File: src/rtl/medac_pkg.sv
// Shared types for the MEDAC error monitor: FSM states, clk_sel codes
// and the fixed report priority used when several channels fire at once.
package medac_pkg;

  typedef enum logic [1:0] {
    ST_IDLE    = 2'd0,
    ST_OBSERVE = 2'd1,
    ST_REPORT  = 2'd2,
    ST_HOLD    = 2'd3
  } state_e;

  localparam logic [1:0] SEL_LEAD = 2'b00;
  localparam logic [1:0] SEL_ORIG = 2'b01;
  localparam logic [1:0] SEL_LAG  = 2'b10;

  typedef struct packed {
    logic lag;
    logic orig;
    logic lead;
  } err_t;

  // Lagging wins, then leading, then origin.
  function automatic err_t prio_pick(input err_t hit);
    err_t r;
    r = '0;
    priority case (1'b1)
      hit.lag:  r.lag  = 1'b1;
      hit.lead: r.lead = 1'b1;
      hit.orig: r.orig = 1'b1;
      default:  r      = '0;
    endcase
    return r;
  endfunction

endpackage

File: src/rtl/sat_counter.sv
// Per-channel saturating mismatch counter; o_at_thresh looks at the
// value this edge would store, so a channel can fire on the sample itself.
module sat_counter #(
  parameter int W      = 6,
  parameter int THRESH = 4
) (
  input  logic         i_clk,
  input  logic         i_rst_n,
  input  logic         i_inc,
  input  logic         i_clr,
  output logic [W-1:0] o_count,
  output logic         o_at_thresh
);

  localparam logic [W-1:0] MAX = '1;

  logic [W-1:0] r_cnt;
  logic [W-1:0] w_next;

  assign w_next = (i_inc && r_cnt != MAX) ? r_cnt + 1'b1 : r_cnt;

  assign o_at_thresh = (w_next >= W'(THRESH));
  assign o_count     = r_cnt;

  always_ff @(posedge i_clk or negedge i_rst_n) begin
    if (!i_rst_n) begin
      r_cnt <= '0;
    end else if (i_clr) begin
      r_cnt <= '0;
    end else begin
      r_cnt <= w_next;
    end
  end

endmodule

File: src/rtl/err_monitor.sv
// Filters shadow-compare mismatches over a window and emits one-cycle
// phase error reports, then holds off while the controller settles.
module err_monitor
  import medac_pkg::*;
#(
  parameter int WINDOW  = 64,
  parameter int CNT_W   = 6,
  parameter int THRESH  = 4,
  parameter int HOLDOFF = 8,
  parameter int TOT_W   = 16
) (
  input  logic             clk,
  input  logic             rst_n,
  input  logic             en,
  input  logic             mismatch_lagging,
  input  logic             mismatch_origin,
  input  logic             mismatch_leading,
  input  logic [1:0]       clk_sel,
  output logic             error_lagging,
  output logic             error_origin,
  output logic             error_leading,
  output logic [TOT_W-1:0] report_total,
  output logic             busy
);

  localparam int WW = $clog2(WINDOW);
  localparam int HW = (HOLDOFF > 1) ? $clog2(HOLDOFF) : 1;

  state_e           r_state;
  logic [1:0]       r_sel_q;
  logic [WW-1:0]    r_win;
  logic [HW-1:0]    r_hold;
  err_t             r_err;
  logic             r_busy;
  logic [TOT_W-1:0] r_total;

  logic               w_phase;
  logic               w_live;
  logic [2:0]         w_inc;
  logic [2:0]         w_hit;
  logic               w_fire;
  logic               w_expire;
  logic               w_clr;
  err_t               w_pick;
  logic [3*CNT_W-1:0] w_unused_cnt;

  assign w_phase = (clk_sel != r_sel_q);
  // Evidence only counts while observing under a stable phase.
  assign w_live  = en && (r_state == ST_OBSERVE) && !w_phase;

  assign w_inc = {3{w_live}} &
                 {mismatch_lagging, mismatch_origin, mismatch_leading};

  assign w_fire   = w_live && (|w_hit);
  assign w_expire = w_live && (r_win == WW'(WINDOW - 1));
  assign w_clr    = !w_live || w_fire || w_expire;
  assign w_pick   = prio_pick(err_t'(w_hit));

  for (genvar i = 0; i < 3; i++) begin : g_ch
    sat_counter #(
      .W      (CNT_W),
      .THRESH (THRESH)
    ) u_cnt (
      .i_clk       (clk),
      .i_rst_n     (rst_n),
      .i_inc       (w_inc[i]),
      .i_clr       (w_clr),
      .o_count     (w_unused_cnt[i*CNT_W +: CNT_W]),
      .o_at_thresh (w_hit[i])
    );
  end

  always_ff @(posedge clk or negedge rst_n) begin
    if (!rst_n) begin
      r_state <= ST_IDLE;
      r_sel_q <= SEL_ORIG;
      r_win   <= '0;
      r_hold  <= '0;
      r_err   <= '0;
      r_busy  <= 1'b0;
      r_total <= '0;
    end else begin
      r_sel_q <= clk_sel;
      r_err   <= '0;
      if (!en) begin
        r_state <= ST_IDLE;
        r_win   <= '0;
        r_hold  <= '0;
        r_busy  <= 1'b0;
      end else begin
        unique case (r_state)
          ST_IDLE: begin
            r_state <= ST_OBSERVE;
            r_win   <= '0;
          end
          ST_OBSERVE: begin
            if (w_phase) begin
              r_win <= '0;
            end else if (w_fire) begin
              r_state <= ST_REPORT;
              r_err   <= w_pick;
              r_busy  <= 1'b1;
              r_win   <= '0;
              r_total <= (&r_total) ? r_total : r_total + 1'b1;
            end else if (w_expire) begin
              r_win <= '0;
            end else begin
              r_win <= r_win + 1'b1;
            end
          end
          ST_REPORT: begin
            r_state <= ST_HOLD;
            r_hold  <= '0;
          end
          ST_HOLD: begin
            if (r_hold == HW'(HOLDOFF - 1)) begin
              r_state <= ST_OBSERVE;
              r_win   <= '0;
              r_busy  <= 1'b0;
            end else begin
              r_hold <= r_hold + 1'b1;
            end
          end
          default: r_state <= ST_IDLE;
        endcase
      end
    end
  end

  assign error_lagging = r_err.lag;
  assign error_origin  = r_err.orig;
  assign error_leading = r_err.lead;
  assign report_total  = r_total;
  assign busy          = r_busy;

endmodule
File: config.mk
export PLATFORM = asap7
export DESIGN_NAME = err_monitor
export DESIGN_NICKNAME = d
export VERILOG_FILES = /design/src/rtl/medac_pkg.sv /design/src/rtl/sat_counter.sv /design/src/rtl/err_monitor.sv
export SDC_FILE = /design/constraint.sdc
export NUM_CORES = 1
export LEC_CHECK = 0
export BUFFER_PORTS_ARGS = -buffer_cell BUFx2_ASAP7_75t_R
export CAP_MARGIN = 20
export CORE_MARGIN = 1
export CORE_UTILIZATION = 36
export CORNER = BC
export DETAILED_ROUTE_END_ITERATION = 8
export PLACE_DENSITY = 0.55
export SLEW_MARGIN = 10
export SYNTH_ARGS = -nofsm -noshare
export SYNTH_HDL_FRONTEND = slang
export SYNTH_HIERARCHICAL = 1
export SYNTH_MINIMUM_KEEP_SIZE = 0
export SYNTH_SLANG_ARGS = --single-unit
File: constraint.sdc
# times in ps, capacitances in fF
create_clock -name clk -period 340 [get_ports clk]
set_input_delay 17 -clock clk [delete_from_list [all_inputs] [get_ports clk]]
set_output_delay 17 -clock clk [all_outputs]
set_load 0.5 [all_outputs]
==> metrics.md, run 1 <==
| Metric | Value |
|---|---|
| Tmin final | 325 ps |
| Sink Count | 51 |
| Worst skew pair latency | 44 ps |
| Peak supply drop | 1.98 mV |
| First-pass GRT wire length | 1170 µm |
| Vias in the first global route | 2553 |
| RSZ-0062 raised after global routing | no |
| ANT cells | 0 |
| Cell area power density | 5890 nW/µm² |
| Highest clock rate | 3080 MHz |
| Leakage power | 22.8 nW |
| Ys Warns | 35 |
| M4 Wirelength | 41 µm |
| TritonCTS Buffers | 5 |
| Vias | 2721 |
| Highest cell delay on the worst timing path | 43 ps |
| CP Capture Type | flop |
| Final setup violation count | 0 |
| Total wire length | 684 µm |
| Synth Instances | 279 |
| First-pass iteration count of the detailed router | 3 |
| Detailed placement HPWL | 492 µm |
| Critical Path RT | 370 ps |
| Crit-path leading delay family | simple AND/OR/NAND/NOR gates |
| Residual DRC | 0 |
| Core Area | 113 µm² |
| Die span in x | 12.7 µm |
| Avg Inst Size Synth | 0.149 µm² |
| Initial Util | 36.8% |
| Slew HR | 46.2% |
| Share of layout cells above drive strength 1 | 29.7% |
| Final #Nets | 371 |
| Vias/cell | 6.16 |
| Initial drt markers | 92 |
| M2 wire length | 280 µm |
| Total die area | 162 µm² |
| CTS tree | done |
| Die Span Y | 12.7 µm |
| Max Cap Viol | 0 |
| Hold WC Path Type | primary input to flop |
| Grt total ovfl | 0 |
| CTS HTree Levels | 2 |
| Clk buf depth | 2 |
| CP cell instances | XOR2x2 > AND5x2 > AND2x2 > AO21x1 > OR4x2 > INVx1 > AND3x1 > NAND2x1 > AO21x1 > BUFx3 > AOI211x1 |
| CP arrival | 355 ps |
| Pins Over Slew Limit | 0 |
| Crit start category | flop |
| Number of port buffers | 27 |
| Setup TNS | 0 ps |
| Status | finished clean |
| Crit path buf inv count | 2 |
| Worst-path fanout max | 12 |
| Crit Path Class | flop to flop |
| Slowest-stage cell, CP | DFFASRHQNx1 |
| Area grow syn2layout | 17.8% |
| Row count | 39 |
| GRT Resource Usage Total | 5.44% |
| Routed len/inst | 1.55 µm |
| Most frequent CP cell | AO21x1 |
| Post-CTS setup buffers | 0 |
| Clock transition at path regs | 22 ps |
| Worst setup margin | 15.2 ps |
| Worst slew pin tran | 172 ps |
| Setup WS pre-CTS | 19.2 ps |
| Largest net degree at the start of global routing | 52 |
| Setup Skew | 3.69 ps |
| Synthesized area | 41.5 µm² |
| Root buffer cell | BUFx4 |
| IO Count | 28 |
| Final hold vios | 0 |
| Final weighted congestion in routability-driven placement | 0.531 |
| Final period utilization | 95.5% |
| Remaining antenna violation count | 0 |
| M3 routed wirelength | 338 µm |
-- flip-flops by register name (all words and copies together) (netlist names) --
register,count
busy,1
report_total,16
error_origin,1
g_ch.u_cnt/o_count,18
error_leading,1
r_sel_q,2
r_hold,3
error_lagging,1
r_state,2
r_win,6
-- per-stage QoR --
step	power, W	hold slack (ps)	cell area [µm²]	utilization (%)	instances
detailed placement	0.000156	20.3	47.4	42.1	426
finish	0.000288	3.03	48.8	43.4	442
global route	0.000300	3.81	48.8	43.4	442
CTS	0.000291	2.96	48.8	43.4	442
floorplan	0.000148	-8.79	43.5	-	326
global placement	0.000156	20.2	47.4	42.1	426
-- worst register-to-register path, stage by stage (launching register included) --
cell,delay [ps]
DFFASRHQNx1,43
XOR2x2,23
AND5x2,33
AND2x2,29
AO21x1,20
OR4x2,34
INVx1,12
AND3x1,25
NAND2x1,12
AO21x1,40
BUFx3,29
AOI211x1,11
-- final timing paths --
check	startpoint	to	slack, ps	cells after the start
setup / recovery	r_sel_q[1]	g_ch[1].u_cnt/o_count[0]	15	11
hold / removal	en	r_hold[0]	3	4
setup reg to reg	r_sel_q[1]	g_ch[1].u_cnt/o_count[0]	15	11
hold reg to reg	r_win[4]	r_win[4]	40	1
max in group asynchronous	rst_n	r_sel_q[0]	280	1
min in group asynchronous	rst_n	r_hold[1]	4	1
-- where the power goes --
group           total, W  switching, W  leakage [nW]  internal, W
combinational  0.0000234     0.0000168          16.9   0.00000657
clock           0.000134     0.0000733         0.718    0.0000609
sequential      0.000130   0.000000827          5.21     0.000129
-- routing by layer --
metal | vias to the layer above | track usage [%] | part of all wire, %
M2 | 1518 | 12.8 | 41
M3 | 108 | 10.4 | 49
M7 | - | 0 | 0
M5 | 0 | 1.99 | 3.5
M1 | 1068 | - | -
M4 | 27 | 1.64 | 6.0
M6 | 0 | 0 | 0
-- cell usage in the layout, fill, tap and decap left out, types with 9 or more instances in the layout --
master and instances:
AOI211x1 9, AND3x1 10, TIEHIx1 51, OR4x1 9
OR4x2 12, AO21x1 11, DFFASRHQNx1 51, OR5x1 9
BUFx2 36, XNOR2x1 9, AND2x2 11, INVx1 50
OR3x1 14
-- timing repair --
| item | CTS | global route |
|---|---|---|
| hold buffers | 8 | 0 |
| hold endpoints to repair | 7 | 0 |
| gates resized for setup | 0 | 0 |
-- cell type report --
class                   count  area (µm²)
flip-flops and latches     51        19.3
fillers                   580        63.7
clock buffers               7       0.816
inverters                  56        2.54
clock inverters             1      0.0875
multi-input cells         159        18.7
repair buffers             39        2.90
well taps                  78        2.27
tie cells                  51        2.23
Power figures use the tool's default switching activity.
==> run 2: changes to the inputs <==
Settings changed: CORE_MARGIN 1 to default, HOLD_SLACK_MARGIN from default to 8.0.
==> metrics.md, run 2 (synthesized netlist as in run 1, its figures left out) <==
| Metric | Value |
|---|---|
| Filler Cell Count | 580 (unchanged) |
| Final weighted congestion in routability-driven placement | 0.531 (unchanged) |
| Share of layout cells above drive strength 1 | 30.2% (+0.57 points) |
| Number of port buffers | 27 (unchanged) |
| Leakage power | 23.0 nW (+0.57%) |
| CTS HTree Levels | 2 (unchanged) |
| Tmin final | 324 ps (-1.15 ps) |
| Largest net degree at the start of global routing | 52 (unchanged) |
| Final hold vios | 0 (unchanged) |
| ANT cells | 0 (unchanged) |
| Row count | 39 (unchanged) |
| Most frequent cells in the layout | DFFASRHQNx1 (51), TIEHIx1 (51), INVx1 (50) |
| Setup TNS | 0 ps (unchanged) |
| Remaining antenna violation count | 0 (unchanged) |
| Clk buf depth | 2 (unchanged) |
| Detailed placement HPWL | 492 µm (unchanged) |
| Die Span Y | 12.7 µm (unchanged) |
| Clock transition at path regs | 21 ps (about the same) |
| Largest register FFs | 18 (unchanged) |
| Highest clock rate | 3090 MHz (+0.36%) |
| IO Count | 28 (unchanged) |
| GRT Resource Usage Total | 5.46% (+0.017 points) |
| Worst skew pair latency | 44 ps (about the same) |
| Area grow syn2layout | 18.3% |
| Die span in x | 12.7 µm (unchanged) |
| TritonCTS Buffers | 5 (unchanged) |
| CP Capture Type | flop |
| Pins Over Slew Limit | 0 (unchanged) |
| Tot Pwr | 0.000289 W (+0.37%) |
| Finished Cell Area | 49.1 µm² (+0.45%) |
| First-pass GRT wire length | 1180 µm (+0.34%) |
| Placed inst area | 47.4 µm² (unchanged) |
| WHS | 9.86 ps (+6.83 ps) |
| First-pass iteration count of the detailed router | 4 (+1) |
| Hold WC Path Type | primary input to flop |
| Vias | 2752 (+1.1%) |
| Residual DRC | 0 (unchanged) |
| Peak supply drop | 2.00 mV (+0.64%) |
| Crit Path Class | flop to flop |
| Max Cap Viol | 0 (unchanged) |
| Vias in the first global route | 2560 (+0.27%) |
| Hold_buf cts | 10 (+2) |
| Sequential cell area | 19.3 µm² (unchanged) |
| Crit start category | flop |
| Total die area | 162 µm² (unchanged) |
| Core Area | 113 µm² (unchanged) |
| Worst slew pin tran | 171 ps (-0.996 ps) |
| Initial drt markers | 83 (-9.8%) |
| Grt total ovfl | 0 (unchanged) |
| Routed len/inst | 1.55 µm (about the same) |
| Area of the multi-input gates | 18.7 µm² (unchanged) |
| Initial Util | 36.8% (unchanged) |
| Cell area power density | 5880 nW/µm² (about the same) |
| CP arrival | 354 ps (about the same) |
| Slew HR | 46.5% (+0.31 points) |
| Root buffer cell | BUFx4 |
| Post-CTS setup buffers | 0 (unchanged) |
| Worst-path fanout max | 12 (unchanged) |
| Sink Count | 51 (unchanged) |
| Vias/cell | 6.18 (+0.46%) |
| Critical Path RT | 370 ps (about the same) |
| Final period utilization | 95.2% (-0.34 points) |
| Setup Skew | 3.15 ps (-0.537 ps) |
| Final #Nets | 374 (+0.81%) |
| Post_cts resized | 0 (unchanged) |
| Status | finished clean |
| Total wire length | 689 µm (+0.73%) |
| RSZ-0062 raised after global routing | no |
| CTS tree | done |
| Final setup violation count | 0 (unchanged) |
[run 2: worst max-delay path, cell delays in order (launching register included)]
cell	delay, ps
DFFASRHQNx1	43
XOR2x2	23
AND5x2	33
AND2x2	28
AO21x1	20
OR4x2	34
INVx1	11
AND3x1	24
NAND2x1	12
AO21x1	39
BUFx3	28
AOI211x1	11
[run 2: power breakdown]
group	internal (W)	total (W)	switching [W]
Combinational	0.00000714	0.0000241	0.0000170
Sequential	0.000129	0.000130	0.000000826
Clock	0.0000609	0.000135	0.0000736
[run 2: area by class of cell]
| cell class | instances | share of cell area, % |
|---|---|---|
| Sequential cell | 51 | 39.4 |
| Multi-Input combinational cell | 159 | 38.0 |
| Tap cell | 78 | 4.64 |
| Tie cell | 51 | 4.55 |
| Timing Repair Buffer | 42 | 6.36 |
| Clock inverter | 1 | 0.178 |
| Clock buffer | 7 | 1.66 |
| Inverter | 56 | 5.17 |
[run 2: stage by stage]
step / cells / util (%) / setup WS, ps
after floorplan: 326 / - / 28.0
after global placement: 426 / 42.1 / 24.1
after detailed placement: 426 / 42.1 / 19.2
after CTS: 444 / 43.5 / 15.8
after global routing: 445 / 43.6 / 3.72
final: 445 / 43.6 / 16.3
[run 2: routing by layer]
| metal | track usage, % | part of all wire, % | vias to the layer above | wire (µm) |
|---|---|---|---|---|
| M7 | 0 | 0 | - | 0 |
| M4 | 1.64 | 5.5 | 29 | 38 |
| M6 | 0 | 0 | 0 | 0 |
| M3 | 10.5 | 49 | 103 | 340 |
| M1 | - | - | 1074 | - |
| M5 | 1.99 | 3.6 | 0 | 25 |
| M2 | 12.8 | 41 | 1546 | 285 |
[run 2: final timing paths]
check | slack, ps | cells past startpoint | to | from
worst max-delay path | 16 | 11 | g_ch[1].u_cnt/o_count[0] | r_sel_q[1]
max in group asynchronous | 268 | 2 | r_sel_q[0] | rst_n
worst max register to register | 16 | 11 | g_ch[1].u_cnt/o_count[0] | r_sel_q[1]
min in group asynchronous | 15 | 2 | r_hold[1] | rst_n
worst min-delay path | 10 | 4 | g_ch[0].u_cnt/o_count[0] | mismatch_leading
worst min register to register | 40 | 1 | r_win[4] | r_win[4]
==> run 3: changes to the inputs <==
Settings changed: CORE_UTILIZATION 36 to 55, CTS_CLUSTER_SIZE from default to 12, MAX_ROUTING_LAYER from default to M5, PLACE_DENSITY 0.55 to 0.76.
==> metrics.md, run 3 (synthesized netlist as in run 1, its figures left out) <==
| Metric | Value |
|---|---|
| RSZ-0062 raised after global routing | no |
| Final #Nets | 376 (+0.53%) |
| Net switching power | 0.0000902 W (-1.4%) |
| Slew HR | 48.1% (+1.6 points) |
| Highest clock rate | 3150 MHz (+1.9%) |
| Largest net degree at the start of global routing | 52 (unchanged) |
| Internal cell power | 0.000183 W (-7.4%) |
| Worst slew pin tran | 166 ps (-5.27 ps) |
| Largest register FFs | 18 (unchanged) |
| IO Count | 28 (unchanged) |
| Most frequent cells in the layout | DFFASRHQNx1 (51), TIEHIx1 (51), INVx1 (50) |
| Final weighted congestion in routability-driven placement | 0.584 (+10%) |
| M2 wire length | 252 µm (-12%) |
| Seq pwr share | 47.7% (+2.7 points) |
| Final period utilization | 93.4% (-1.8 points) |
| Combinational share of power | 8.9% (+0.5 points) |
| Worst-path fanout max | 17 (+5) |
| Core Area | 72.3 µm² (-36%) |
| Row count | 31 (-21%) |
| Clk buf depth | 2 (unchanged) |
| Post-CTS setup buffers | 0 (unchanged) |
| Tmin final | 318 ps (-6.04 ps) |
| Hold_buf cts | 12 (+2) |
| Leakage power | 22.9 nW (-0.43%) |
| Setup Skew | 4.64 ps (+1.48 ps) |
| GRT Resource Usage Total | 9.88% (+4.4 points) |
| Post_cts resized | 0 (unchanged) |
| Total die area | 114 µm² (-30%) |
| First-pass GRT wire length | 1140 µm (-3.2%) |
| Pins Over Slew Limit | 0 (unchanged) |
| Vias in the first global route | 2617 (+2.2%) |
| Max Cap Viol | 0 (unchanged) |
| CTS tree | done |
| Vias | 2801 (+1.8%) |
| Area grow syn2layout | 17.2% |
| M3 routed wirelength | 355 µm (+4.4%) |
| Final hold vios | 0 (unchanged) |
| Routed len/inst | 1.55 µm (+0.25%) |
| Clock power share | 43.4% (-3.2 points) |
| Worst setup margin | 22.4 ps (+6.04 ps) |
| Critical Path RT | 370 ps (about the same) |
| Cell area power density | 5610 nW/µm² (-4.6%) |
| Hold WC Path Type | primary input to flop |
| Total wire length | 669 µm (-2.9%) |
| Final setup violation count | 0 (unchanged) |
| Status | finished clean |
| Crit Path Class | flop to flop |
| Initial Util | 57.3% (+21 points) |
| Detailed placement HPWL | 488 µm (-0.85%) |
| Final core utilization | 67.2% (+24 points) |
| CTS HTree Levels | 2 (unchanged) |
| Remaining antenna violation count | 0 (unchanged) |
| ANT cells | 0 (unchanged) |
| Share of layout cells above drive strength 1 | 30.6% (+0.38 points) |
| Worst skew pair latency | 43 ps (-2 ps) |
| Crit start category | flop |
| First-pass iteration count of the detailed router | 3 (-1) |
| Initial drt markers | 63 (-24%) |
| Vias/cell | 6.50 (+5.1%) |
| Residual DRC | 0 (unchanged) |
| Number of port buffers | 27 (unchanged) |
| CP arrival | 348 ps (-6 ps) |
| Die Span Y | 10.7 µm (-16%) |
| Grt total ovfl | 0 (unchanged) |
| Sw frac | 33.1% (+1.4 points) |
| TritonCTS Buffers | 5 (unchanged) |
| Die span in x | 10.7 µm (-16%) |
| Setup TNS | 0 ps (unchanged) |
| Sink Count | 51 (unchanged) |
| Tot Pwr | 0.000273 W (-5.5%) |
| Root buffer cell | BUFx2 |
| Peak supply drop | 1.99 mV (-0.30%) |
| Clock transition at path regs | 32 ps (+11 ps) |
| Setup WS pre-CTS | 30.2 ps (+11.0 ps) |
| Filler Cell Count | 419 (-28%) |
| CP Capture Type | flop |
| M4 Wirelength | 45 µm (+18%) |
run 3: changes by cell type in the layout (fill, tap and decap cells not counted):
cell   delta
BUFx3     -1
BUFx2     +8
BUFx4     -5
run 3: area by class of cell:
cell class | instances | area, µm² | share of cell area, %
Multi-Input combinational cell | 159 | 18.7 | 38.4
Inverter | 56 | 2.54 | 5.22
Tie cell | 51 | 2.23 | 4.59
Clock inverter | 1 | 0.0875 | 0.180
Tap cell | 62 | 1.81 | 3.72
Sequential cell | 51 | 19.3 | 39.8
Clock buffer | 7 | 0.671 | 1.38
Timing Repair Buffer | 44 | 3.25 | 6.69
run 3: power by group through the flow:
stage	sequential (W)	combinational, W	clock, W
5_1_grt	0.000130	0.0000258	0.000125
2_1_floorplan	0.000134	0.0000134	0
4_1_cts	0.000130	0.0000235	0.000120
6_report	0.000130	0.0000242	0.000118
3_3_place_gp	0.000135	0.0000205	0
3_5_place_dp	0.000135	0.0000206	0
run 3: worst max-delay path, stage by stage, from the launching register on:
cell,delay (ps)
DFFASRHQNx1,57
INVx1,16
AND5x2,34
AND2x2,27
AO21x1,20
OR4x2,34
OR3x1,33
NAND2x2,30
OR5x1,27
XNOR2x2,21
run 3: metal layers:
| metal | vias to the layer above | global-route usage, % | part of all wire, % |
|---|---|---|---|
| M7 | - | - | 0 |
| M5 | 0 | 2.03 | 2.5 |
| M6 | 0 | - | 0 |
| M2 | 1559 | 16.9 | 38 |
| M4 | 25 | 2.06 | 6.7 |
| M3 | 136 | 15.9 | 53 |
| M1 | 1081 | - | - |
run 3: path summary, 6_finish.rpt:
| kind | start | end | slack [ps] | cells after the start |
|---|---|---|---|---|
| max | r_state[0] | report_total[6] | 22 | 9 |
| min | en | r_hold[1] | 11 | 4 |
| max reg2reg | r_state[0] | report_total[6] | 22 | 9 |
| min reg2reg | r_win[4] | r_win[4] | 42 | 1 |
| max in group asynchronous | rst_n | r_sel_q[0] | 273 | 2 |
| min in group asynchronous | rst_n | r_hold[1] | 12 | 2 |
run 3: through the flow:
step	std cells	hold slack, ps	area (µm²)
after floorplan	326	-8.79	43.5
after global placement	409	20.2	46.8
after detailed placement	409	20.3	46.8
after CTS	429	8.05	48.4
after global routing	431	9.42	48.6
final	431	10.9	48.6
